==> src/rtl/operation_fsm.sv <==
// Irrigation operation controller: drives pump/refill valve from field sensors, alarms on refill timeout.
// Moore FSM, outputs registered alongside the state (one cycle input-to-output latency, no backpressure).
module operation_fsm #(
    parameter int REFILL_TIMEOUT = 8
) (
    input  logic Ck,
    input  logic Clr,
    input  logic H1,
    input  logic O6,
    input  logic I5,
    input  logic I6,
    input  logic I7,
    output logic O7,
    output logic O8,
    output logic O9
);

    localparam int CW = (REFILL_TIMEOUT > 2) ? $clog2(REFILL_TIMEOUT) : 1;
    localparam logic [CW-1:0] CNT_LAST = CW'(REFILL_TIMEOUT - 1);

    typedef enum logic [2:0] {
        IDLE     = 3'd0,
        MONITOR  = 3'd1,
        IRRIGATE = 3'd2,
        REFILL   = 3'd3,
        FAULT    = 3'd4
    } state_t;

    state_t          state_q, state_d;
    logic [CW-1:0]   cnt_q, cnt_d;
    logic            o7_q, o8_q, o9_q;

    always_comb begin
        state_d = IDLE;
        cnt_d   = '0;
        if (!H1 || O6) begin
            state_d = IDLE;
        end else begin
            case (state_q)
                IDLE:     state_d = MONITOR;
                MONITOR: begin
                    if (!I7)            state_d = REFILL;
                    else if (I6 && !I5) state_d = IRRIGATE;
                    else                state_d = MONITOR;
                end
                IRRIGATE: begin
                    if (!I7)           state_d = REFILL;
                    else if (!I6 || I5) state_d = MONITOR;
                    else               state_d = IRRIGATE;
                end
                REFILL: begin
                    // Water arriving on the terminal count still rescues the refill.
                    if (I7) begin
                        state_d = MONITOR;
                    end else if (cnt_q == CNT_LAST) begin
                        state_d = FAULT;
                    end else begin
                        state_d = REFILL;
                        cnt_d   = cnt_q + CW'(1);
                    end
                end
                FAULT:    state_d = FAULT;
                default:  state_d = IDLE;
            endcase
        end
    end

    // Outputs are registered from the next state so they always equal the decode of state_q.
    always_ff @(posedge Ck or negedge Clr) begin
        if (!Clr) begin
            state_q <= IDLE;
            cnt_q   <= '0;
            o7_q    <= 1'b0;
            o8_q    <= 1'b0;
            o9_q    <= 1'b0;
        end else begin
            state_q <= state_d;
            cnt_q   <= cnt_d;
            o7_q    <= (state_d == IRRIGATE);
            o8_q    <= (state_d == REFILL);
            o9_q    <= (state_d == FAULT);
        end
    end

    assign O7 = o7_q;
    assign O8 = o8_q;
    assign O9 = o9_q;

endmodule

==> config.mk <==
export PLATFORM = asap7
export DESIGN_NAME = operation_fsm
export DESIGN_NICKNAME = d
export VERILOG_FILES = /design/src/rtl/operation_fsm.sv
export SDC_FILE = /design/constraint.sdc
export NUM_CORES = 1
export LEC_CHECK = 0
export BUFFER_PORTS_ARGS = -buffer_cell BUFx3_ASAP7_75t_R
export CAP_MARGIN = 10
export CORE_AREA = 1.2 1.2 5.3 5.5
export CORNER = BC
export CTS_CLUSTER_SIZE = 28
export DETAILED_ROUTE_END_ITERATION = 7
export DIE_AREA = 0 0 6.5 6.7
export GPL_TIMING_DRIVEN = 0
export SYNTH_ARGS = -nofsm -noshare
export SYNTH_HDL_FRONTEND = slang
export SYNTH_SLANG_ARGS = --single-unit
==> constraint.sdc <==
# times in ps, capacitances in fF
create_clock -name Ck -period 140 [get_ports Ck]
set_input_delay 21 -clock Ck [delete_from_list [all_inputs] [get_ports Ck]]
set_output_delay 21 -clock Ck [all_outputs]
set_load 10 [all_outputs]
# Word-level counts from Yosys, hierarchy flattened
# Index checks and enable logic that the tools add are counted.
dict set report totals {
  in_bits 7
  elab_cells 33
  regBits 9
  output_inout_bits 3
}
dict set report classes {
  n_eq_ne 8
  add_sub_neg 1
  mux 12
  reduce_logical 7
}
# op n
set op_table {}
lappend op_table {{$mux W3} 7}
lappend op_table {{$pmux W3 S5} 1}
lappend op_table {{$eq A3 B2 Y1 const B} 4}
lappend op_table {{$eq A3 B3 Y1 const B} 3}
lappend op_table {{$mux W2} 4}
lappend op_table {{$add A3 B1 Y3 const B} 1}
lappend op_table {{$eq A3 B1 Y1 const B} 1}
lappend op_table {{$logic_not A1 Y1} 3}
lappend op_table {{$logic_not A3 Y1} 1}
lappend op_table {{$logic_or A1 B1 Y1} 2}
lappend op_table {{$logic_and A1 B1 Y1} 1}

# Depth between registers and ports, before layout
# Gate-level depths: netlist of the first run.
dict set report depth {
  depth_word 7
  mapped_depth 5
  depth_no_buf 4
}

# Worst setup path after synthesis of the first run
# OpenSTA, ideal clock, no wires.
dict set report synth_timing {
  kind {reg2reg}
  from {reg state_q[2]}
  to {reg state_q[2]}
  setup_time_ps 14.8
  synth_period_minus_slack_ps 161.0
  arrival_time_ps 146.1
  path_buffers 0
  setup_slack_ps -21.0
  stages_incl_launch_ff 5
  path_cell_list {DFFASRHQNx1 INVx1 AND3x1 AO21x1 AND3x1}
}
dict set report synth_via {
  elab_chain_cells 3
}
# item line_no
set synth_lines {}
lappend synth_lines {{start, declared} 29} ;# state_t state_q, state_d;
lappend synth_lines {{start signal, assigned} 77} ;# state_q <= state_d;
lappend synth_lines {{$eq A3 B3 Y1, or another cell as far along} 39} ;# case (state_q)
lappend synth_lines {{$pmux W3 S5 *} 39}
lappend synth_lines {{$mux W3 *} 36} ;# if (!H1 || O6) begin
lappend synth_lines {{net state_d[2]} 29}
# Mark *: on every way through the listed nets, which the timed path passes. The rest lies on a longest branch.

# Worst setup path in the final report of the first run
dict set report layout_timing {
  from {reg state_q[1]}
  to {reg o7_q, in the netlist O7}
}
dict set report layout_via {
  elab_chain_cells 4
}
# item line_no
set layout_lines {}
lappend layout_lines {{$eq A3 B3 Y1, or another cell as far along} 39}
lappend layout_lines {{$pmux W3 S5 *} 39}
lappend layout_lines {{$mux W3 *} 36}
lappend layout_lines {{$eq A3 B2 Y1 *} 79} ;# o7_q <= (state_d == IRRIGATE);
lappend layout_lines {{end signal, assigned} 79}
lappend layout_lines {{end, declared} 31} ;# logic o7_q, o8_q, o9_q;
# Every way passes the cells marked *; elsewhere a longest branch is shown, timed or not.

==> results of run 1 <==
## state kept, by name (all words and copies together), names as in the netlist
| register | count |
|---|---|
| O7 | 1 |
| O8 | 1 |
| cnt_q | 3 |
| state_q | 3 |
## per-stage QoR
stage / utilization / area, um2 / power [W]
6_report: 0.539 / 8.84 / 0.000131
5_1_grt: 0.539 / 8.84 / 0.000137
4_1_cts: 0.537 / 8.81 / 0.000130
3_3_place_gp: 0.499 / 8.18 / 0.0000728
3_5_place_dp: 0.499 / 8.18 / 0.0000728
2_1_floorplan: - / 6.52 / 0.0000642
## worst max-delay path by stage
stage,slack (ps),to,cells past startpoint,start
CTS,-13,O7,4,state_q[0]
floorplan,-8,O7,4,state_q[1]
detailed placement,-13,O7,5,state_q[0]
global placement,-13,O7,5,state_q[0]
global route,-18,O7,4,state_q[1]
finish,-13,O7,4,state_q[1]
## Yosys cell counts
cell,n
AO21x1,2
AND2x2,2
OR3x1,2
XOR2x2,2
TIEHIx1,1
AO32x1,1
BUFx6f,1
NOR3x1,1
OR3x2,1
AND3x2,1
DFFASRHQNx1,8
INVx1,6
AND3x1,4
NOR2x1,1
AND4x1,1
NOR2x2,1
AND2x4,2
AND5x2,1
OAI21x1,1
## metal layers
layer  up-vias  global-route usage
M5           2              0.0278
M7           -                   0
M2         221              0.0615
M3          22              0.0587
M4           9              0.0175
M1         167                   -
M6           0                   0
## layout make-up
cell class,instances,share of cell area
clock buffer,3,0.0248
buffer,1,0.0165
tie,8,0.0396
timing repair buffer,13,0.132
tap,30,0.0990
multi-input combinational,23,0.314
inverter,6,0.0314
sequential,8,0.343
## worst max-delay path, stage by stage (launching register included)
cell and delay [ps]:
DFFASRHQNx1 55, XOR2x2 32, AND4x1 25, OR3x1 15, AND2x4 13
## timing repair
| item | 4_1_cts | 5_1_grt |
|---|---|---|
| pin swaps | 3 | 1 |
| setup buffers | 2 | 0 |
| hold endpoints to repair | 8 | 0 |
| setup endpoints to repair | 6 | 6 |
| gates resized for setup | 2 | 1 |
| hold buffers | 2 | 0 |
| gates cloned | 0 | 0 |
## kinds of logic after synthesis
logic type	count (synthesis)	share of synthesized area
other cells	1	0.00706
flops	8	0.489
simple gates	17	0.320
xor+xnor	2	0.0518
buf+inv	7	0.0659
compound gates	4	0.0659
## power groups by stage
| stage | Sequential [W] | Combinational (W) | Clock [W] |
|---|---|---|---|
| 5_1_grt | 0.0000522 | 0.0000223 | 0.0000628 |
| 3_3_place_gp | 0.0000532 | 0.0000196 | 0 |
| 4_1_cts | 0.0000521 | 0.0000209 | 0.0000574 |
| 3_5_place_dp | 0.0000532 | 0.0000196 | 0 |
| 6_report | 0.0000521 | 0.0000210 | 0.0000577 |
| 2_1_floorplan | 0.0000531 | 0.0000111 | 0 |
==> metrics.txt, run 1 <==
status=finished, violations left; violations in the final reports=setup timing; routed wl M4=11 um; vias per inst=4.58; period utilization=1.09; number of distinct library cells after synthesis=19; Seq cells post-synth=8; Cells after DPL=between 80 and 90; site row count=15; final hold viol count=0; Area contributors post-synth=DFFASRHQNx1, AND3x1, XOR2x2; 1st-pass router iterations=2; commonest non-fill, non-tap cell in the layout=BUFx3; Total Die Area=between 40 and 50 um2; register area=3.03 um2; Worst Tran Pin Value=just over 40 ps; Die X=about 6.5 um; fin nets=71; DRC Markers=0; worst hold endpoint=state_q[2]; Core ar.=16.4 um2; hpwl dp=75.1 um; Post-Route WL=102 um; FF-to-FF path depth=4; Slew Limit Headroom=0.874; Yosys top cell area share=0.489; DRT iter0 DRCs=1; max cap viols=0; Clk pwr share=0.441; pre-CTS setup slack=-12.5 ps; Worst Slack Setup Final=-13.1 ps; min Tclk post-route=153 ps; Critical Path Sink Type=register; CP required=approximately 160 ps; Peak VDD IR=3.61 mV; Ports=10; final-report setup violation count=4; sw power=0.0000412 W; Syn Inst Count=39; sequential share of power=0.399; min-delay src=H1; Switching Share=0.315; wl on M2=31 um; DRT antenna net count=0; Hold Path Class=in2reg; Non-Filler Instances=92; Hold Crit Depth=2; Root Buffer=BUFx2; global-route wire length before repair=174 um; Pleak=4.41 nW; data arrival time of the critical path=169 ps; largest net degree at the start of global routing=9; Ys Warns=1; die height=between 6 and 7 um; clock tree buffer depth=2; P&R area growth vs syn=42.6%; Final Max Tran Viols=0; RSZ-0062 raised after global routing=true; RePlAce Congestion=0.449; area occupied by multi-input gates=2.77 um2; starting density of the core=0.378; minimum hold slack=between 3 and 4 ps; RR Startpoint=state_q[1]; clock skew=about 1.4 ps; fraction of layout cells with a size suffix above 1=0.468; Synth area leader=DFFASRHQNx1; setup TNS=-38.8 ps; Worst setup SP type=register; CTS buffer count=3; internal power=0.0000896 W; Cell Area, Synth=between 6 and 7 um2; Total GRT Usage=0.0331; grt ovf=0; Sink Count=8; Inserted Diodes=0; Routed WL per cell=1.11 um; Fillers=97; Via Count=421; combinational share of power=0.160; M3 wire len=52 um; H-Tree Depth=1; P per Cell Area=14800 nW/um2; Worst R2R End=O7; crit path kind=reg2reg; Max Clk Rate=6530 MHz; crit-path max FO=4; Clock transition at path regs=11 ps; worst-skew pair later-pin latency=28 ps; IO Port Bufs=9; CTS tree=done; vias in the first global route=436; Avg Cell Area, Syn=0.159 um2; most frequent cells in the layout=BUFx3, DFFASRHQNx1, TIEHIx1; setup slack, reg-to-reg=-13 ps; register area share after synthesis=0.489
(Power assumes the default switching activity.)
==> run 2, diff against run 1 <==
CORE_AREA = 1 1 5.1 5.3   (was 1.2 1.2 5.3 5.5)
DIE_AREA = 0 0 6.1 6.3   (was 0 0 6.5 6.7)
==> run 2 against run 1 <==
The run still ends with setup timing unresolved. Clock skew increased by 0.21 ps. Sequential power about the same. Die area decreased by 12%. Cell count unchanged. Critical path type unchanged. Critical endpoint unchanged.
==> metrics.txt, run 2 (synthesis results as in run 1) <==
status=finished, violations left (unchanged); violations in the final reports=setup timing (unchanged); clock tree buffer depth=2 (unchanged); wl on M2=33 um (was 31 um); Worst setup SP type=register (unchanged); Peak VDD IR=3.90 mV (was 3.61 mV); Max Clk Rate=6430 MHz (was 6530 MHz); DRT iter0 DRCs=5 (was 1); Slowest cell on crit path=DFFASRHQNx1 (unchanged); 1st-pass router iterations=2 (unchanged); area occupied by multi-input gates=2.77 um2 (unchanged); Core ar.=16.4 um2 (unchanged); starting density of the core=0.378 (unchanged); Inserted Diodes=0 (unchanged); RSZ-0062 raised after global routing=true (unchanged); crit-path max FO=4 (unchanged); Critical Path Sink Type=register (unchanged); WP buf/inv=0 (unchanged); crit path to=O7 (unchanged); min Tclk post-route=156 ps (was 153 ps); hpwl dp=72.9 um (was 75.1 um); highest routed layer=M5; most frequent cells in the layout=BUFx3, DFFASRHQNx1, TIEHIx1 (unchanged); vias per inst=4.67 (was 4.58); clock skew=1.57 ps (was 1.36 ps); max incr delay on CP=56 ps (was 55 ps); Final Max Tran Viols=0 (unchanged); Hold Path Class=in2reg (unchanged); Routed WL per cell=1.10 um (was 1.11 um); Worst R2R End=O7 (unchanged); Regs by FF count=cnt_q x3, state_q x3 (unchanged); routed wl M4=10 um (was 11 um); grt ovf=0 (unchanged); final core occ=0.537 (was 0.539); DRC Markers=0 (unchanged); largest net degree at the start of global routing=9 (unchanged); Fillers=90 (was 97); number of cells on the critical path=4 (unchanged); Worst Slack Setup Final=-15.5 ps (was -13.1 ps); Pleak=4.34 nW (was 4.41 nW); crit path cell chain=XOR2x2, AND4x1, OR3x1, AND2x4 (unchanged); CP required=154 ps (was 156 ps); worst-skew pair later-pin latency=28 ps (about the same); CP Launch Point=state_q[0] (was state_q[1]); setup slack, reg-to-reg=-16 ps (was -13 ps); Clock transition at path regs=12 ps (was 11 ps); Cells after DPL=85 (unchanged); CTS tree=done (unchanged); final-report setup violation count=5 (was 4); Worst Tran Pin Value=41.4 ps (was 40.3 ps); Die X=6.10 um (was 6.50 um); IO Port Bufs=9 (unchanged); period utilization=1.11 (was 1.09); site row count=15 (unchanged); H-Tree Depth=1 (unchanged); Via Count=430 (was 421); Sink Count=8 (unchanged); vias in the first global route=408 (was 436); DRT antenna net count=0 (unchanged); final hold viol count=0 (unchanged); data arrival time of the critical path=170 ps (was 169 ps); Total GRT Usage=0.0370 (was 0.0331); max cap viols=0 (unchanged); RePlAce Congestion=0.459 (was 0.449); Ports=10 (unchanged); FF-to-FF path depth=4 (unchanged); register area=3.03 um2 (unchanged); die height=6.30 um (was 6.70 um); Total Die Area=38.4 um2 (was 43.6 um2); P per Cell Area=14900 nW/um2 (was 14800 nW/um2); RR Startpoint=state_q[0] (was state_q[1]); Non-Filler Instances=92 (unchanged); P&R area growth vs syn=42.1% (was 42.6%); fraction of layout cells with a size suffix above 1=0.468 (unchanged); fin nets=71 (unchanged); M3 wire len=52 um (unchanged); crit path kind=reg2reg (unchanged); global-route wire length before repair=171 um (was 174 um); commonest non-fill, non-tap cell in the layout=BUFx3 (unchanged); Root Buffer=BUFx2 (unchanged); CTS buffer count=3 (unchanged); Slew Limit Headroom=0.871 (was 0.874); Post-Route WL=101 um (was 102 um); CP top delay family=flip-flops (unchanged)
[run 2: worst reg2reg max path: stages, from the launching register on]
cell and delay [ps]:
DFFASRHQNx1 56, XOR2x2 32, AND4x1 25, OR3x1 15, AND2x4 13
[run 2: cell type report]
cell class              instances  share of cell area
tie cells                       8              0.0397
flip-flops and latches          8               0.344
well taps                      30              0.0993
repair buffers                 13               0.129
plain buffers                   1              0.0166
clock buffers                   3              0.0248
multi-input cells              23               0.315
inverters                       6              0.0315
[run 2: worst min path at each step]
stage | start | endpoint | slack [ps] | cells past startpoint
floorplan | Clr | O7 | 4 | 0
global placement | Clr | O8 | 23 | 1
detailed placement | Clr | O8 | 23 | 1
CTS | H1 | state_q[2] | 4 | 2
global route | H1 | state_q[2] | 4 | 2
finish | H1 | state_q[2] | 4 | 2
[run 2: timing repair]
action,in CTS,in global routing
hold buffers,2,0
endpoints found under the hold margin,8,0
setup buffers,1,1
endpoints found under the setup margin,6,6
resized for setup,1,1
pin swaps,3,1
[run 2: power by group]
part	switching (W)	internal (W)	total [W]
logic	0.0000105	0.0000105	0.0000210
clock network	0.0000290	0.0000287	0.0000577
registers	0.00000182	0.0000504	0.0000522
total	0.0000413	0.0000896	0.000131
[run 2: routing by layer]
metal,GRT usage,up-vias
M3,0.0659,25
M1,-,167
M5,0.0250,0
M7,0,-
M4,0.0218,6
M2,0.0717,232
M6,0,0
[run 2: per-stage QoR]
| step | TNS [ps] | worst slack, ps | cell area, um2 | hold WS (ps) | power [W] |
|---|---|---|---|---|---|
| after CTS | -41.4 | -13.6 | 8.69 | 4.15 | 0.000130 |
| after global routing | -57.9 | -17.1 | 8.81 | 3.72 | 0.000135 |
| final | -43.5 | -15.5 | 8.81 | 3.57 | 0.000131 |
| after floorplan | -20.9 | -7.87 | 6.52 | 4.10 | 0.0000642 |
| after detailed placement | -39.5 | -12.5 | 8.18 | 22.7 | 0.0000728 |
| after global placement | -40.6 | -12.8 | 8.18 | 22.8 | 0.0000728 |
==> run 3, diff against run 2 <==
CAP_MARGIN = 30   (was 10)
CELL_PAD_IN_SITES_DETAIL_PLACEMENT = 0   (was default)
CELL_PAD_IN_SITES_GLOBAL_PLACEMENT = 1   (was default)
CORE_AREA = default   (was 1 1 5.1 5.3)
CORE_UTILIZATION = 37   (was default)
DIE_AREA = default   (was 0 0 6.1 6.3)
PLACE_DENSITY_LB_ADDON = 0.1   (was default)
==> run 3 against run 2 <==
The flow still finishes with violations (setup timing). Global-route usage up 0.47 points. Clock power down 3%. Worst setup slack worse by 0.72 ps. First-iteration DRC count down 100%. Via count up 4.2%. Maximum frequency down 0.46%. Cell count down 1.1%. Critical path depth unchanged. Sequential power about the same. Critical path type unchanged. Highest routed layer unchanged.
==> metrics.txt, run 3 (synthesis results as in run 1) <==
status=finished, violations left (unchanged); violations in the final reports=setup timing (unchanged); fin nets=72 (was 71); CTS tree=done (unchanged); max incr delay on CP=56 ps (about the same); Non-Filler Instances=91 (was 92); Final Max Tran Viols=0 (unchanged); starting density of the core=0.405 (was 0.378); crit-path max FO=4 (unchanged); RSZ-0062 raised after global routing=true (unchanged); Ports=10 (unchanged); Sink Count=8 (unchanged); largest net degree at the start of global routing=9 (unchanged); Inserted Diodes=0 (unchanged); hpwl dp=86.7 um (was 72.9 um); final hold viol count=0 (unchanged); RePlAce Congestion=0.458 (was 0.459); crit path cell chain=XOR2x2, AND4x1, OR3x1, AND2x4 (unchanged); Fillers=90 (unchanged); vias in the first global route=476 (was 408); Peak VDD IR=3.98 mV (was 3.90 mV); Post-Route WL=102 um (was 101 um); CTS buffer count=3 (unchanged); global-route wire length before repair=188 um (was 171 um); final-report setup violation count=4 (was 5); CP required=154 ps (about the same); Max Clk Rate=6400 MHz (was 6430 MHz); min Tclk post-route=156 ps (about the same); Hold Crit Depth=2 (unchanged); clock tree buffer depth=2 (unchanged); pre-CTS setup slack=-14.9 ps (was -12.5 ps); Clock transition at path regs=11 ps (was 12 ps); Routed WL per cell=1.12 um (was 1.10 um); Hold Path Class=in2reg (unchanged); grt ovf=0 (unchanged); Total Die Area=37.1 um2 (was 38.4 um2); fraction of layout cells with a size suffix above 1=0.460 (was 0.468); Die X=6.09 um (was 6.10 um); DRT antenna net count=0 (unchanged); Critical Path Sink Type=register (unchanged); DRC Markers=0 (unchanged); period utilization=1.12 (was 1.11); Worst setup SP type=register (unchanged); Root Buffer=BUFx2 (unchanged); commonest non-fill, non-tap cell in the layout=BUFx3 (unchanged); FF-to-FF path depth=4 (unchanged); crit path kind=reg2reg (unchanged); min-delay src=H1 (unchanged); Cells after DPL=83 (was 85); P per Cell Area=14700 nW/um2 (was 14900 nW/um2); 1st-pass router iterations=1 (was 2); H-Tree Depth=1 (unchanged); IO Port Bufs=9 (unchanged); die height=6.09 um (was 6.30 um); max cap viols=0 (unchanged); P&R area growth vs syn=42.1% (unchanged); most frequent cells in the layout=BUFx3, DFFASRHQNx1, TIEHIx1 (unchanged); Regs by FF count=cnt_q x3, state_q x3 (unchanged); clock skew=1.17 ps (was 1.57 ps); Core ar.=15.3 um2 (was 16.4 um2); Total GRT Usage=0.0417 (was 0.0370); DRT iter0 DRCs=0 (was 5); Slew Limit Headroom=0.871 (about the same); Via Count=448 (was 430); data arrival time of the critical path=170 ps (about the same); Slowest cell on crit path=DFFASRHQNx1 (unchanged); Worst Tran Pin Value=41.4 ps (about the same); Pleak=4.56 nW (was 4.34 nW); Worst Slack Setup Final=-16.3 ps (was -15.5 ps); vias per inst=4.92 (was 4.67); setup slack, reg-to-reg=-16 ps (about the same); Worst R2R End=O7 (unchanged); RR Startpoint=state_q[1] (was state_q[0]); worst hold endpoint=state_q[2] (unchanged); site row count=14 (was 15); worst-skew pair later-pin latency=27 ps (was 28 ps)
-- run 3: changes by cell type in the layout (fill, tap and decap cells not counted) --
cell,previous run,this run
NOR2x1,0,1
BUFx6f,1,2
BUFx3,10,11
NOR2x2,2,1
BUFx4f,1,0
-- run 3: repair_timing --
action	in CTS	in global routing
endpoints found under the setup margin	6	6
setup buffers	2	1
hold endpoints to repair	8	0
pin swaps	5	3
hold buffers	2	0
gates resized for setup	1	1
-- run 3: worst max path at each step --
stage                     startpoint  slack, ps  depth (start not counted)  to
after detailed placement  state_q[1]        -15                          4  O7
final                     state_q[1]        -16                          4  O7
after CTS                 state_q[1]        -16                          4  O7
after global routing      state_q[1]        -19                          4  O7
after global placement    state_q[1]        -13                          4  O7
after floorplan           state_q[1]         -8                          4  O7
-- run 3: layout make-up --
class	count	area (um2)	area share
Buffer	1	0.146	0.0166
Timing Repair Buffer	14	1.25	0.142
Multi-Input combinational cell	23	2.71	0.308
Inverter	6	0.277	0.0315
Clock buffer	3	0.219	0.0248
Tie cell	8	0.350	0.0397
Sequential cell	8	3.03	0.344
Tap cell	28	0.816	0.0927
-- run 3: report_power, final --
group / switching (W) / total, W / internal (W)
Combinational: 0.0000106 / 0.0000210 / 0.0000104
Clock: 0.0000274 / 0.0000560 / 0.0000286
Sequential: 0.00000178 / 0.0000522 / 0.0000504
Total: 0.0000398 / 0.000129 / 0.0000895
-- run 3: per-stage QoR --
step,setup TNS (ps),cell area [um2],hold WS (ps),utilization,power [W]
2_1_floorplan,-20.9,6.52,4.10,-,0.0000642
3_3_place_gp,-37.6,8.12,21.5,0.530,0.0000726
3_5_place_dp,-45.8,8.12,22.6,0.530,0.0000731
4_1_cts,-46.6,8.69,5.05,0.568,0.000129
5_1_grt,-61.3,8.81,4.90,0.575,0.000133
6_report,-46.3,8.81,4.78,0.575,0.000129
-- run 3: per-layer routing --
metal / routed length [um] / GRT usage / vias up / share of wire
M1: - / - / 169 / -
M2: 29 / 0.0681 / 251 / 0.28
M3: 59 / 0.0916 / 20 / 0.58
M4: 9 / 0.0248 / 8 / 0.088
M5: 3 / 0.0194 / 0 / 0.029
M6: 0 / 0 / 0 / 0
M7: 0 / 0 / - / 0
-- run 3: critical path, delay by kind of cell (launching register included) --
family / cells / cell delay [ps]
xor+xnor: 1 / 32
simple gates: 3 / 55
flops: 1 / 56
